--- config.mk ---
export PLATFORM = asap7
export DESIGN_NAME = panda_risc_v_pc_seq
export DESIGN_NICKNAME = d
export VERILOG_FILES = /design/src/rtl/panda_risc_v_ifu_pkg.sv /design/src/rtl/panda_risc_v_pc_seq.sv
export SDC_FILE = /design/constraint.sdc
export NUM_CORES = 1
export LEC_CHECK = 0
export BUFFER_PORTS_ARGS = -buffer_cell BUFx2_ASAP7_75t_R
export CORE_AREA = 1 1 11.5 22.1
export CORNER = TC
export DETAILED_ROUTE_END_ITERATION = 7
export DIE_AREA = 0 0 12.5 23.1
export PLACE_DENSITY_LB_ADDON = 0.12
export SYNTH_ARGS = -nofsm -noshare
export SYNTH_HDL_FRONTEND = slang
export SYNTH_SLANG_ARGS = --single-unit
export TNS_END_PERCENT = 5
--- constraint.sdc ---
# times in ps, capacitances in fF
create_clock -name clk -period 790 [get_ports clk]
set_clock_uncertainty 15 [all_clocks]
set_input_delay 158 -clock clk [delete_from_list [all_inputs] [get_ports clk]]
set_output_delay 158 -clock clk [all_outputs]
set_load 10 [all_outputs]
--- src/rtl/panda_risc_v_ifu_pkg.sv ---
// Shared IFU definitions: fetch-PC sequencer state encoding and address width.
package panda_risc_v_ifu_pkg;

  localparam int IMEM_ADDR_W = 32;

  typedef enum logic [1:0] {
    ST_RST_REQ    = 2'd0,
    ST_REQ        = 2'd1,
    ST_WAIT       = 2'd2,
    ST_JALR_STALL = 2'd3
  } pc_seq_state_e;

endpackage

--- src/rtl/panda_risc_v_pc_seq.sv ---
// Fetch-PC sequencer: owns the fetch PC, issues one imem request at a time,
// holds JALR until RS1 is ready and buffers accepted instructions for decode.
//   state         | meaning
//   ST_RST_REQ    | ask next-PC generator for reset PC and load it
//   ST_REQ        | present fetch request for now_pc
//   ST_WAIT       | waiting for the fetch response
//   ST_JALR_STALL | JALR captured, waiting for rs1_vld
module panda_risc_v_pc_seq
  import panda_risc_v_ifu_pkg::*;
#(
  parameter int simulation_delay = 1
) (
  input  logic                   clk,
  input  logic                   rst,
  input  logic [IMEM_ADDR_W-1:0] rst_pc,
  input  logic                   flush_req,
  input  logic [IMEM_ADDR_W-1:0] flush_addr,
  output logic [IMEM_ADDR_W-1:0] now_pc,
  output logic                   to_rst,
  output logic                   to_flush,
  output logic [IMEM_ADDR_W-1:0] flush_addr_hold,
  input  logic [IMEM_ADDR_W-1:0] new_pc,
  input  logic                   to_jump,
  input  logic                   is_jalr_inst,
  input  logic                   rs1_vld,
  output logic                   imem_req_valid,
  input  logic                   imem_req_ready,
  output logic [IMEM_ADDR_W-1:0] imem_req_addr,
  input  logic                   imem_resp_valid,
  output logic                   imem_resp_ready,
  input  logic [31:0]            imem_resp_inst,
  output logic                   if_out_valid,
  input  logic                   if_out_ready,
  output logic [31:0]            if_out_inst,
  output logic [IMEM_ADDR_W-1:0] if_out_pc,
  output logic                   if_out_prdt_jump
);

  // rst_pc reaches now_pc through the external generator while to_rst is high.
  localparam int unused_sim_delay = simulation_delay;
  logic unused_rst_pc;
  assign unused_rst_pc = ^rst_pc;

  pc_seq_state_e state_q, state_d;
  logic [IMEM_ADDR_W-1:0] now_pc_q, now_pc_d;
  logic                   flush_pending_q, flush_pending_d;
  logic [IMEM_ADDR_W-1:0] flush_addr_q, flush_addr_d;
  logic [31:0]            stall_inst_q, stall_inst_d;
  logic                   stall_jump_q, stall_jump_d;
  logic                   out_valid_q, out_valid_d;
  logic [31:0]            out_inst_q, out_inst_d;
  logic [IMEM_ADDR_W-1:0] out_pc_q, out_pc_d;
  logic                   out_jump_q, out_jump_d;

  logic flush_req_g, flush_eff, resp_hs, out_free;

  assign flush_req_g = flush_req & ~rst;
  assign flush_eff   = flush_req_g | flush_pending_q;
  assign out_free    = ~out_valid_q | if_out_ready;

  always_ff @(posedge clk) begin
    if (rst) begin
      state_q         <= ST_RST_REQ;
      now_pc_q        <= '0;
      flush_pending_q <= 1'b0;
      flush_addr_q    <= '0;
      stall_inst_q    <= '0;
      stall_jump_q    <= 1'b0;
      out_valid_q     <= 1'b0;
      out_inst_q      <= '0;
      out_pc_q        <= '0;
      out_jump_q      <= 1'b0;
    end else begin
      state_q         <= state_d;
      now_pc_q        <= now_pc_d;
      flush_pending_q <= flush_pending_d;
      flush_addr_q    <= flush_addr_d;
      stall_inst_q    <= stall_inst_d;
      stall_jump_q    <= stall_jump_d;
      out_valid_q     <= out_valid_d;
      out_inst_q      <= out_inst_d;
      out_pc_q        <= out_pc_d;
      out_jump_q      <= out_jump_d;
    end
  end

  always_comb begin
    to_rst          = (state_q == ST_RST_REQ);
    imem_req_valid  = (state_q == ST_REQ);
    imem_resp_ready = (state_q == ST_WAIT) & (flush_eff | out_free);
    resp_hs         = imem_resp_valid & imem_resp_ready;
    to_flush        = ((state_q == ST_WAIT) & resp_hs & flush_eff) |
                      ((state_q == ST_JALR_STALL) & flush_eff);
    flush_addr_hold = flush_req_g ? flush_addr : flush_addr_q;
  end

  always_comb begin
    logic       load_out;
    logic [31:0] load_inst;
    logic        load_jump;
    state_d         = state_q;
    now_pc_d        = now_pc_q;
    flush_pending_d = flush_pending_q | flush_req_g;
    flush_addr_d    = flush_req_g ? flush_addr : flush_addr_q;
    stall_inst_d    = stall_inst_q;
    stall_jump_d    = stall_jump_q;
    load_out        = 1'b0;
    load_inst       = imem_resp_inst;
    load_jump       = to_jump;

    case (state_q)
      ST_RST_REQ: begin
        now_pc_d = new_pc;
        state_d  = ST_REQ;
      end
      ST_REQ: begin
        if (imem_req_ready) state_d = ST_WAIT;
      end
      ST_WAIT: begin
        if (resp_hs && !flush_eff) begin
          if (is_jalr_inst && !rs1_vld) begin
            stall_inst_d = imem_resp_inst;
            stall_jump_d = to_jump;
            state_d      = ST_JALR_STALL;
          end else begin
            now_pc_d = new_pc;
            load_out = 1'b1;
            state_d  = ST_REQ;
          end
        end
      end
      ST_JALR_STALL: begin
        if (!flush_eff && rs1_vld && out_free) begin
          now_pc_d  = new_pc;
          load_out  = 1'b1;
          load_inst = stall_inst_q;
          load_jump = stall_jump_q;
          state_d   = ST_REQ;
        end
      end
      default: state_d = ST_RST_REQ;
    endcase

    // A flush discards any fetched or stalled instruction and redirects fetch.
    if (to_flush) begin
      now_pc_d        = new_pc;
      flush_pending_d = 1'b0;
      state_d         = ST_REQ;
    end

    out_inst_d = out_inst_q;
    out_pc_d   = out_pc_q;
    out_jump_d = out_jump_q;
    if (flush_eff) begin
      out_valid_d = 1'b0;
    end else if (load_out) begin
      out_valid_d = 1'b1;
      out_inst_d  = load_inst;
      out_pc_d    = now_pc_q;
      out_jump_d  = load_jump;
    end else if (if_out_ready) begin
      out_valid_d = 1'b0;
    end else begin
      out_valid_d = out_valid_q;
    end
  end

  assign now_pc           = now_pc_q;
  assign imem_req_addr    = now_pc_q;
  assign if_out_valid     = out_valid_q;
  assign if_out_inst      = out_inst_q;
  assign if_out_pc        = out_pc_q;
  assign if_out_prdt_jump = out_jump_q;

endmodule

==> flow_summary.toml, run 1 <==
[critical_path]
crit_arrival_ps = 406
r2r-end = "if_out_pc[7]$_SDFFE_PP0P_"
crit_slowest_cell = "AND2x2"
crit_end = "flush_addr_hold[15]"
critPathCaptureType = "output pin"
r2r_slack_ps = 288
cp_top_family = "buffers and inverters"
path_class = "input pin to output pin"
critPathMaxStageDelay_ps = 56
crit_buf_inv = 4
crit_start = "rst"
crit_cells = 7
path_max_fanout = 45
start_kind = "input pin"
r2r_start = "state_q[0]$_SDFFE_PP0P_"
cp_common_cell = "BUFx2"
worstPathCellList = "BUFx2 -> INVx2 -> AND2x2 -> BUFx6f -> NOR2x1 -> AO21x1 -> BUFx2"
r2r_cells = 7
cp.required_ps = 617

[detailed_routing]
final_antenna_net_count = 0
viasPerCell = 6.62
wl_um = 2510
dr.pass1.iters = 4
drt_iter0_drc = 171
vias = 7945
dr_wl_m3_um = 1140
dr_wl_m4_um = 366
wl_per_cell_um = 2.10
drcViolationCount = 0
wl_m2_um = 864
maxUsedRoutingLayer = "M5"

[synth]
ys_seq_area_share_pct = 45.1
netlist.area_leader.share_pct = 45.1
yosysWarnings = 1
synth_adder_area_share_pct = 0
synth_top_flop_cell = "DFFHQNx1"
netlist_instances = 838
synth_area_leader_cell = "DFFHQNx1"
synth_fp_nets = 975
yosys-top-cells-area = "DFFHQNx1 (45%), OA211x2 (11%), AO21x1 (8.0%), INVx1 (5.7%), BUFx2 (5.3%)"
synth_comb_area_leader = "compound AO/OA/AOI/OAI gates"
syn_area_um2 = 107
synth_compound_area_share_pct = 27.2
synth_simple_gate_area_share_pct = 13.3
synth_cell_type_count = 26
synthArstFlopShare_pct = 0
ys_seq_elements = 166
synthXorXnorAreaFrac_pct = 0
syn_area_per_cell_um2 = 0.128

[placed_design]
hpwl_um = 1700
dp.cells = 1168
port_buffers = 270
dp_slack_ps = 201
gp_congestion = 0.547

[clock_tree]
path_clk_slew_ps = 15
clock_latency_ps = 87
htree_levels = 4
cts_tree = "done"
holdBufCountCts = 0
cts_max_path_buffers = 2
cts_resized = 0
cts_setup_buffers = 0
cts_buffers = 17
root_buffer = "BUFx4"
clock-sinks = 166

[layout]
syn2layout_area_growth_pct = 19.7
final_layout_size_suffix_gt1_share_pct = 46.8
fillers = 1178
antenna_cells = 0
final_common_cell = "BUFx2"
nets = 1170
fin_cells = 1200
final_cell_mix = "BUFx2 (277), DFFHQNx1 (166), INVx1 (139), OA211x2 (100), AO21x1 (98)"

[floorplan]
fp.dieW_um = 12.5
die_area_um2 = 289
die_y_um = 23.1
rows = 77
io_pins = 303
initial_core_util_pct = 49.6
core_um2 = 217

[power]
power_density_nw_per_um2 = 5280
max-vdd-ir-drop_mv = 2.45
total_leakage_power_uw = 0.123
pwr-share-seq_pct = 40.9
p_int_uw = 452
switchingPower_uw = 226
share_comb_of_total_power_pct = 27.8
p_sw_share_pct = 33.4
clockPowerShare_pct = 31.3

[grt]
grt_pass1_wl_um = 3850
grt_max_degree = 137
track_usage_pct = 10.7
first_global_vias = 7441
grt_overflow = 0

[sta]
slew_headroom_pct = 24.6
slew_viol_final = 0
setup-violations-final = 0
totalNegativeSetupSlack_ps = 0
fmax_mhz = 1730
grt_setup_unrepaired = "false"
setup_slack_ps = 211
finalCritPeriodShare_pct = 73.2
tightest_slew_ps = 241
hold_viol = 0
fin_crit_ps = 579

[min_path]
hp-class = "flip-flop to flip-flop"

[flow_run]
maxCapViolCount = 0

[run_status]
status = "finished clean"
cell type report:
cell class | instances | area [um^2] | area share (%)
clock buffer | 32 | 5.07 | 3.95
inverter | 142 | 6.28 | 4.89
multi-input combinational | 425 | 43.5 | 33.8
sequential | 166 | 48.4 | 37.7
tap | 154 | 4.49 | 3.49
timing repair buffer | 281 | 20.8 | 16.2
power by group through the flow:
| stage | clock network [uW] | registers (uW) | logic [uW] |
|---|---|---|---|
| after floorplan | 0 | 284 | 159 |
| after global placement | 0 | 285 | 189 |
| after detailed placement | 0 | 285 | 189 |
| after CTS | 215 | 278 | 190 |
| after global routing | 224 | 278 | 195 |
| final | 213 | 278 | 189 |
state kept, by name, indices dropped and copies added (netlist names):
| register | cells |
|---|---|
| flush_addr_q | 32 |
| flush_pending_q | 1 |
| if_out_inst | 32 |
| if_out_pc | 32 |
| if_out_prdt_jump | 1 |
| if_out_valid | 1 |
| imem_req_addr | 32 |
| stall_inst_q | 32 |
| stall_jump_q | 1 |
| state_q | 2 |
through the flow:
stage	instance area (um^2)	total power (uW)	hold slack [ps]	utilization (%)
after floorplan	107	443	37.6	-
after global placement	123	474	38.0	57.0
after detailed placement	123	475	38.7	57.0
after CTS	128	682	33.6	59.3
after global routing	128	696	36.4	59.3
final	128	679	33.3	59.3
Yosys cell counts, drive strengths merged, types with 3 or more instances:
cell,instances
OR2,3
OR4,36
NAND2,38
OR3,4
OAI22,33
OA211,100
BUF,105
OA21,35
INV,142
AO21,98
NOR2,35
AND2,36
DFFHQN,166
metal layers:
| layer | GRT usage (%) | vias up |
|---|---|---|
| M3 | 19.5 | 554 |
| M5 | 4.63 | 0 |
| M1 | - | 3158 |
| M7 | 0 | - |
| M4 | 7.38 | 150 |
| M6 | 0 | 0 |
| M2 | 21.5 | 4083 |
worst min-delay path by stage:
stage	from	end	slack (ps)	depth (start not counted)
2_1_floorplan	stall_inst_q[10]$_SDFFE_PP0P_	if_out_inst[10]$_SDFFE_PP0P_	38	1
5_1_grt	stall_inst_q[4]$_SDFFE_PP0P_	if_out_inst[4]$_SDFFE_PP0P_	36	1
4_1_cts	stall_jump_q$_SDFFE_PP0P_	if_out_prdt_jump$_SDFFE_PP0P_	34	1
3_5_place_dp	stall_inst_q[7]$_SDFFE_PP0P_	if_out_inst[7]$_SDFFE_PP0P_	39	1
6_report	stall_inst_q[7]$_SDFFE_PP0P_	if_out_inst[7]$_SDFFE_PP0P_	33	1
3_3_place_gp	stall_inst_q[26]$_SDFFE_PP0P_	if_out_inst[26]$_SDFFE_PP0P_	38	1
cell families after synthesis:
kind of cell	Yosys count
AOI/OAI and AO/OA	270
buffers and inverters	247
and+or+nand+nor	155
DFF	166
No activity file was read; power rests on OpenSTA's default activity.
==> inputs of run 2 (changes only) <==
==> constraint.sdc (replaced) <==
# times in ps, capacitances in fF
create_clock -name clk -period 570 [get_ports clk]
set_clock_uncertainty 15 [all_clocks]
set_input_delay 114 -clock clk [delete_from_list [all_inputs] [get_ports clk]]
set_output_delay 114 -clock clk [all_outputs]
set_load 10 [all_outputs]
==> run 2 against run 1 <==
  * Clock power increased by 50%
  * Power increased by 42%
  * Routed wire length decreased by 0.28%
  * Via count increased by 0.11%
  * First-iteration DRC count unchanged
  * Global-route usage about the same
  * Critical endpoint is now to_flush
  * Utilization increased by 0.43 points
  * Worst hold slack improved by 0.35 ps
  * Die area unchanged
  * Register-to-register slack got worse by 99 ps
  * Cell count increased by 0.33%
==> flow_summary.toml, run 2 (synthesis gave the netlist of run 1 again) <==
[critical_path]
start_kind = "input pin"
r2r_cells = 6
crit_slowest_cell = "BUFx6f"
critPathCaptureType = "output pin"
cp.required_ps = 441
crit_arrival_ps = 337
critPathMaxStageDelay_ps = 46
cp_common_cell = "BUFx2"
worstPathCellList = "BUFx2 -> INVx2 -> AND2x2 -> BUFx6f -> NOR2x1 -> OR3x1 -> INVx1 -> BUFx2"
path_class = "input pin to output pin"
path_max_fanout = 65

[grt]
track_usage_pct = 10.6
first_global_vias = 7424
grt_pass1_wl_um = 3850
grt_max_degree = 137
grt_overflow = 0

[run_status]
status = "finished clean"

[power]
power_density_nw_per_um2 = 7470
total_leakage_power_uw = 0.124
max-vdd-ir-drop_mv = 4.66
fin_total_pwr_uw = 967

[sta]
slew_viol_final = 0
hold_viol = 0
fin_crit_ps = 466
fmax_mhz = 2140
totalNegativeSetupSlack_ps = 0
slew_headroom_pct = 27.6
holdWs_ps = 33.7
finalCritPeriodShare_pct = 81.8
grt_setup_unrepaired = "false"
setup-violations-final = 0
tightest_slew_ps = 232

[layout]
final_cell_mix = "BUFx2 (274), DFFHQNx1 (166), INVx1 (139), OA211x2 (100), AO21x1 (98)"
syn2layout_area_growth_pct = 20.5
antenna_cells = 0
final_common_cell = "BUFx2"
final_layout_size_suffix_gt1_share_pct = 47.0
nets = 1174

[detailed_routing]
vias = 7954
drcViolationCount = 0
wl_m2_um = 861
dr_wl_m4_um = 341
wl_per_cell_um = 2.08
drt_iter0_drc = 171
dr.pass1.iters = 4
wl_um = 2510
maxUsedRoutingLayer = "M5"
dr_wl_m3_um = 1160
viasPerCell = 6.61
final_antenna_net_count = 0

[placed_design]
gp_congestion = 0.557
hpwl_um = 1700
port_buffers = 270

[floorplan]
io_pins = 303
die_y_um = 23.1
fp.dieW_um = 12.5
die_area_um2 = 289
rows = 77
initial_core_util_pct = 49.6
core_um2 = 217

[clock_tree]
cts_max_path_buffers = 2
cts_resized = 0
cts_buffers = 17
cts_setup_buffers = 0
root_buffer = "BUFx4"
holdBufCountCts = 0
path_clk_slew_ps = 16
clock-sinks = 166
htree_levels = 4
clock_latency_ps = 87
cts_tree = "done"

[flow_run]
maxCapViolCount = 0

[min_path]
hold_depth = 1
hp-class = "flip-flop to flip-flop"
## run 2: changes by cell type in the layout (fill, tap and decap cells not counted), sizes merged
cell  before  now
BUF      313  314
INV      142  145
## run 2: routing by layer
layer	global-route usage, %	up-vias
M1	-	3166
M2	21.3	4135
M3	19.7	512
M4	7.27	141
M5	4.31	0
M6	0	0
M7	0	-
## run 2: metrics by stage
stage          utilization, %  std cells  setup slack (ps)  cell area, um^2
4_1_cts                  59.7       1204               100              129
2_1_floorplan               -        838               127              107
3_3_place_gp             57.1       1172               100              124
3_5_place_dp             57.1       1172              99.3              124
6_report                 59.7       1204               104              129
5_1_grt                  59.7       1204              94.6              129
## run 2: final timing paths
kind / startpoint / to / slack [ps]
worst max-delay path: rst / to_flush / 104
worst max register to register: state_q[0]$_SDFFE_PP0P_ / stall_inst_q[4]$_SDFFE_PP0P_ / 189
worst min-delay path: stall_inst_q[12]$_SDFFE_PP0P_ / if_out_inst[12]$_SDFFE_PP0P_ / 34
worst min register to register: stall_inst_q[12]$_SDFFE_PP0P_ / if_out_inst[12]$_SDFFE_PP0P_ / 34
## run 2: area by class of cell
type                            count  area [um^2]
Multi-Input combinational cell    425         43.5
Clock buffer                       29         5.35
Tap cell                          154         4.49
Clock inverter                      3        0.248
Sequential cell                   166         48.4
Fill cell                        1209         87.2
Timing Repair Buffer              285         21.2
Inverter                          142         6.28
## run 2: report_power, final
group | internal [uW] | switching (uW)
Clock | 192 | 128
Sequential | 376 | 7.93
Combinational | 78.9 | 184
## run 2: worst max-delay path: cells and delay by family
family	cells	cell delay [ps]
buffers and inverters	5	127
and+or+nand+nor	3	93
==> inputs of run 3 (changes only) <==
--- a/config.mk
+++ b/config.mk
@@ -6,10 +6,10 @@
 export NUM_CORES = 1
 export LEC_CHECK = 0
 export BUFFER_PORTS_ARGS = -buffer_cell BUFx2_ASAP7_75t_R
-export CORE_AREA = 1 1 11.5 22.1
+export CORE_AREA = 1 1 12 23
 export CORNER = TC
 export DETAILED_ROUTE_END_ITERATION = 7
-export DIE_AREA = 0 0 12.5 23.1
+export DIE_AREA = 0 0 13 24
 export PLACE_DENSITY_LB_ADDON = 0.12
 export SYNTH_ARGS = -nofsm -noshare
 export SYNTH_HDL_FRONTEND = slang
==> constraint.sdc (replaced) <==
# times in ps, capacitances in fF
create_clock -name clk -period 390 [get_ports clk]
set_clock_uncertainty 15 [all_clocks]
set_input_delay 78 -clock clk [delete_from_list [all_inputs] [get_ports clk]]
set_output_delay 78 -clock clk [all_outputs]
set_load 10 [all_outputs]
==> run 3 against run 2 <==
  * Combinational power rose by 47%
  * Register-to-register slack worse by 130 ps
  * Via count increased by 0.84%
  * Global-route usage is 0.52 points lower
  * Cell count is 0.83% higher
  * Setup slack got worse by 92 ps
  * Sequential share of layout area down 0.76 points
  * Power grew 60%
  * Count of clock-buffer cells in the layout shrank 4
  * Routed wire length grew 3.4%
  * Critical endpoint unchanged
==> flow_summary.toml, run 3 (synthesis gave the netlist of run 1 again) <==
[run_status]
status = "finished clean"

[grt]
track_usage_pct = 10.1
grt_overflow = 0
first_global_vias = 7670
grt_pass1_wl_um = 4020
grt_max_degree = 72

[critical_path]
worstPathCellList = "AND2x2 -> OR3x1 -> INVx1 -> BUFx2"
crit_slowest_cell = "DFFHQNx1"
cp.required_ps = 297
critPathMaxStageDelay_ps = 79
path_class = "flip-flop to output pin"
path_max_fanout = 9
critPathCaptureType = "output pin"
crit_buf_inv = 2
start_kind = "flip-flop"
crit_arrival_ps = 285
cp_top_family = "flip-flops"

[placed_design]
hpwl_um = 1790
placed_cell_area_um2 = 125
gp_congestion = 0.558
dp_slack_ps = 23.6
port_buffers = 270

[sta]
hold_viol = 0
fmax_mhz = 2640
setup-violations-final = 0
slew_headroom_pct = 45.2
grt_setup_unrepaired = "false"
slew_viol_final = 0
tightest_slew_ps = 175
fin_crit_ps = 378
setup_slack_ps = 11.8
holdWs_ps = 15.7
totalNegativeSetupSlack_ps = 0
finalCritPeriodShare_pct = 97.0

[floorplan]
core_um2 = 240
fp.dieW_um = 13
die_y_um = 24
io_pins = 303
die_area_um2 = 312
rows = 81
initial_core_util_pct = 44.8

[clock_tree]
clock-sinks = 166
clock_latency_ps = 79
root_buffer = "BUFx8"
cts_tree = "done"
cts_setup_buffers = 0
holdBufCountCts = 0
cts_resized = 0
cts_max_path_buffers = 2
htree_levels = 4
cts_buffers = 17
path_clk_slew_ps = 13

[layout]
syn2layout_area_growth_pct = 23.0
fin_area_um2 = 132
antenna_cells = 0
final_layout_size_suffix_gt1_share_pct = 47.1
final_common_cell = "BUFx2"
final_cell_mix = "BUFx2 (270), DFFHQNx1 (166), INVx1 (139), OA211x2 (100), AO21x1 (98)"
nets = 1179

[detailed_routing]
dr.pass1.iters = 4
final_antenna_net_count = 0
wl_um = 2590
wl_per_cell_um = 2.14
drt_iter0_drc = 180
drcViolationCount = 0
vias = 8021
viasPerCell = 6.61

[power]
power_density_nw_per_um2 = 11700
total_leakage_power_uw = 0.129
fin_total_pwr_uw = 1540
max-vdd-ir-drop_mv = 9.39

[flow_run]
maxCapViolCount = 0

[min_path]
hp-class = "input pin to flip-flop"
==> run 3: cell types whose count changed in the layout (fill, tap and decap cells not counted), sizes merged <==
cell / previous run / this run
INV: 145 / 146
BUF: 314 / 315
==> run 3: metrics by stage <==
stage / util, % / cells
after global routing: 55.1 / 1214
after floorplan: - / 838
after CTS: 55.1 / 1214
after detailed placement: 52.1 / 1185
final: 55.1 / 1214
after global placement: 52.1 / 1185
==> run 3: path summary, 6_finish.rpt <==
check                                              startpoint  depth (start not counted)  slack [ps]                             end
worst max-delay path                  state_q[0]$_SDFFE_PP0P_                          4          12                        to_flush
worst min-delay path                               new_pc[13]                          2          16  imem_req_addr[13]$_SDFFE_PP0P_
worst max register to register        state_q[0]$_SDFFE_PP0P_                          7          56    if_out_inst[30]$_SDFFE_PP0P_
worst min register to register  stall_inst_q[25]$_SDFFE_PP0P_                          1          34    if_out_inst[25]$_SDFFE_PP0P_
==> run 3: final cells by class <==
type,count,area (um^2)
clock inverters,4,0.321
fillers,1330,108
repair buffers,290,21.9
clock buffers,25,7.00
multi-input cells,425,43.5
well taps,162,4.72
flip-flops and latches,166,48.4
inverters,142,6.28
==> run 3: report_power, final <==
group	switching, uW	internal (uW)	total, uW	leakage [uW]
Combinational	270	117	387	0.0810
Clock	210	382	592	0.0113
Sequential	11.6	553	565	0.0368
==> run 3: per-layer routing <==
layer | routed length, um | track usage (%)
M7 | 0 | 0
M6 | 0 | 0
M5 | 172 | 4.98
M4 | 332 | 6.02
M3 | 1160 | 18.0
M2 | 924 | 21.3
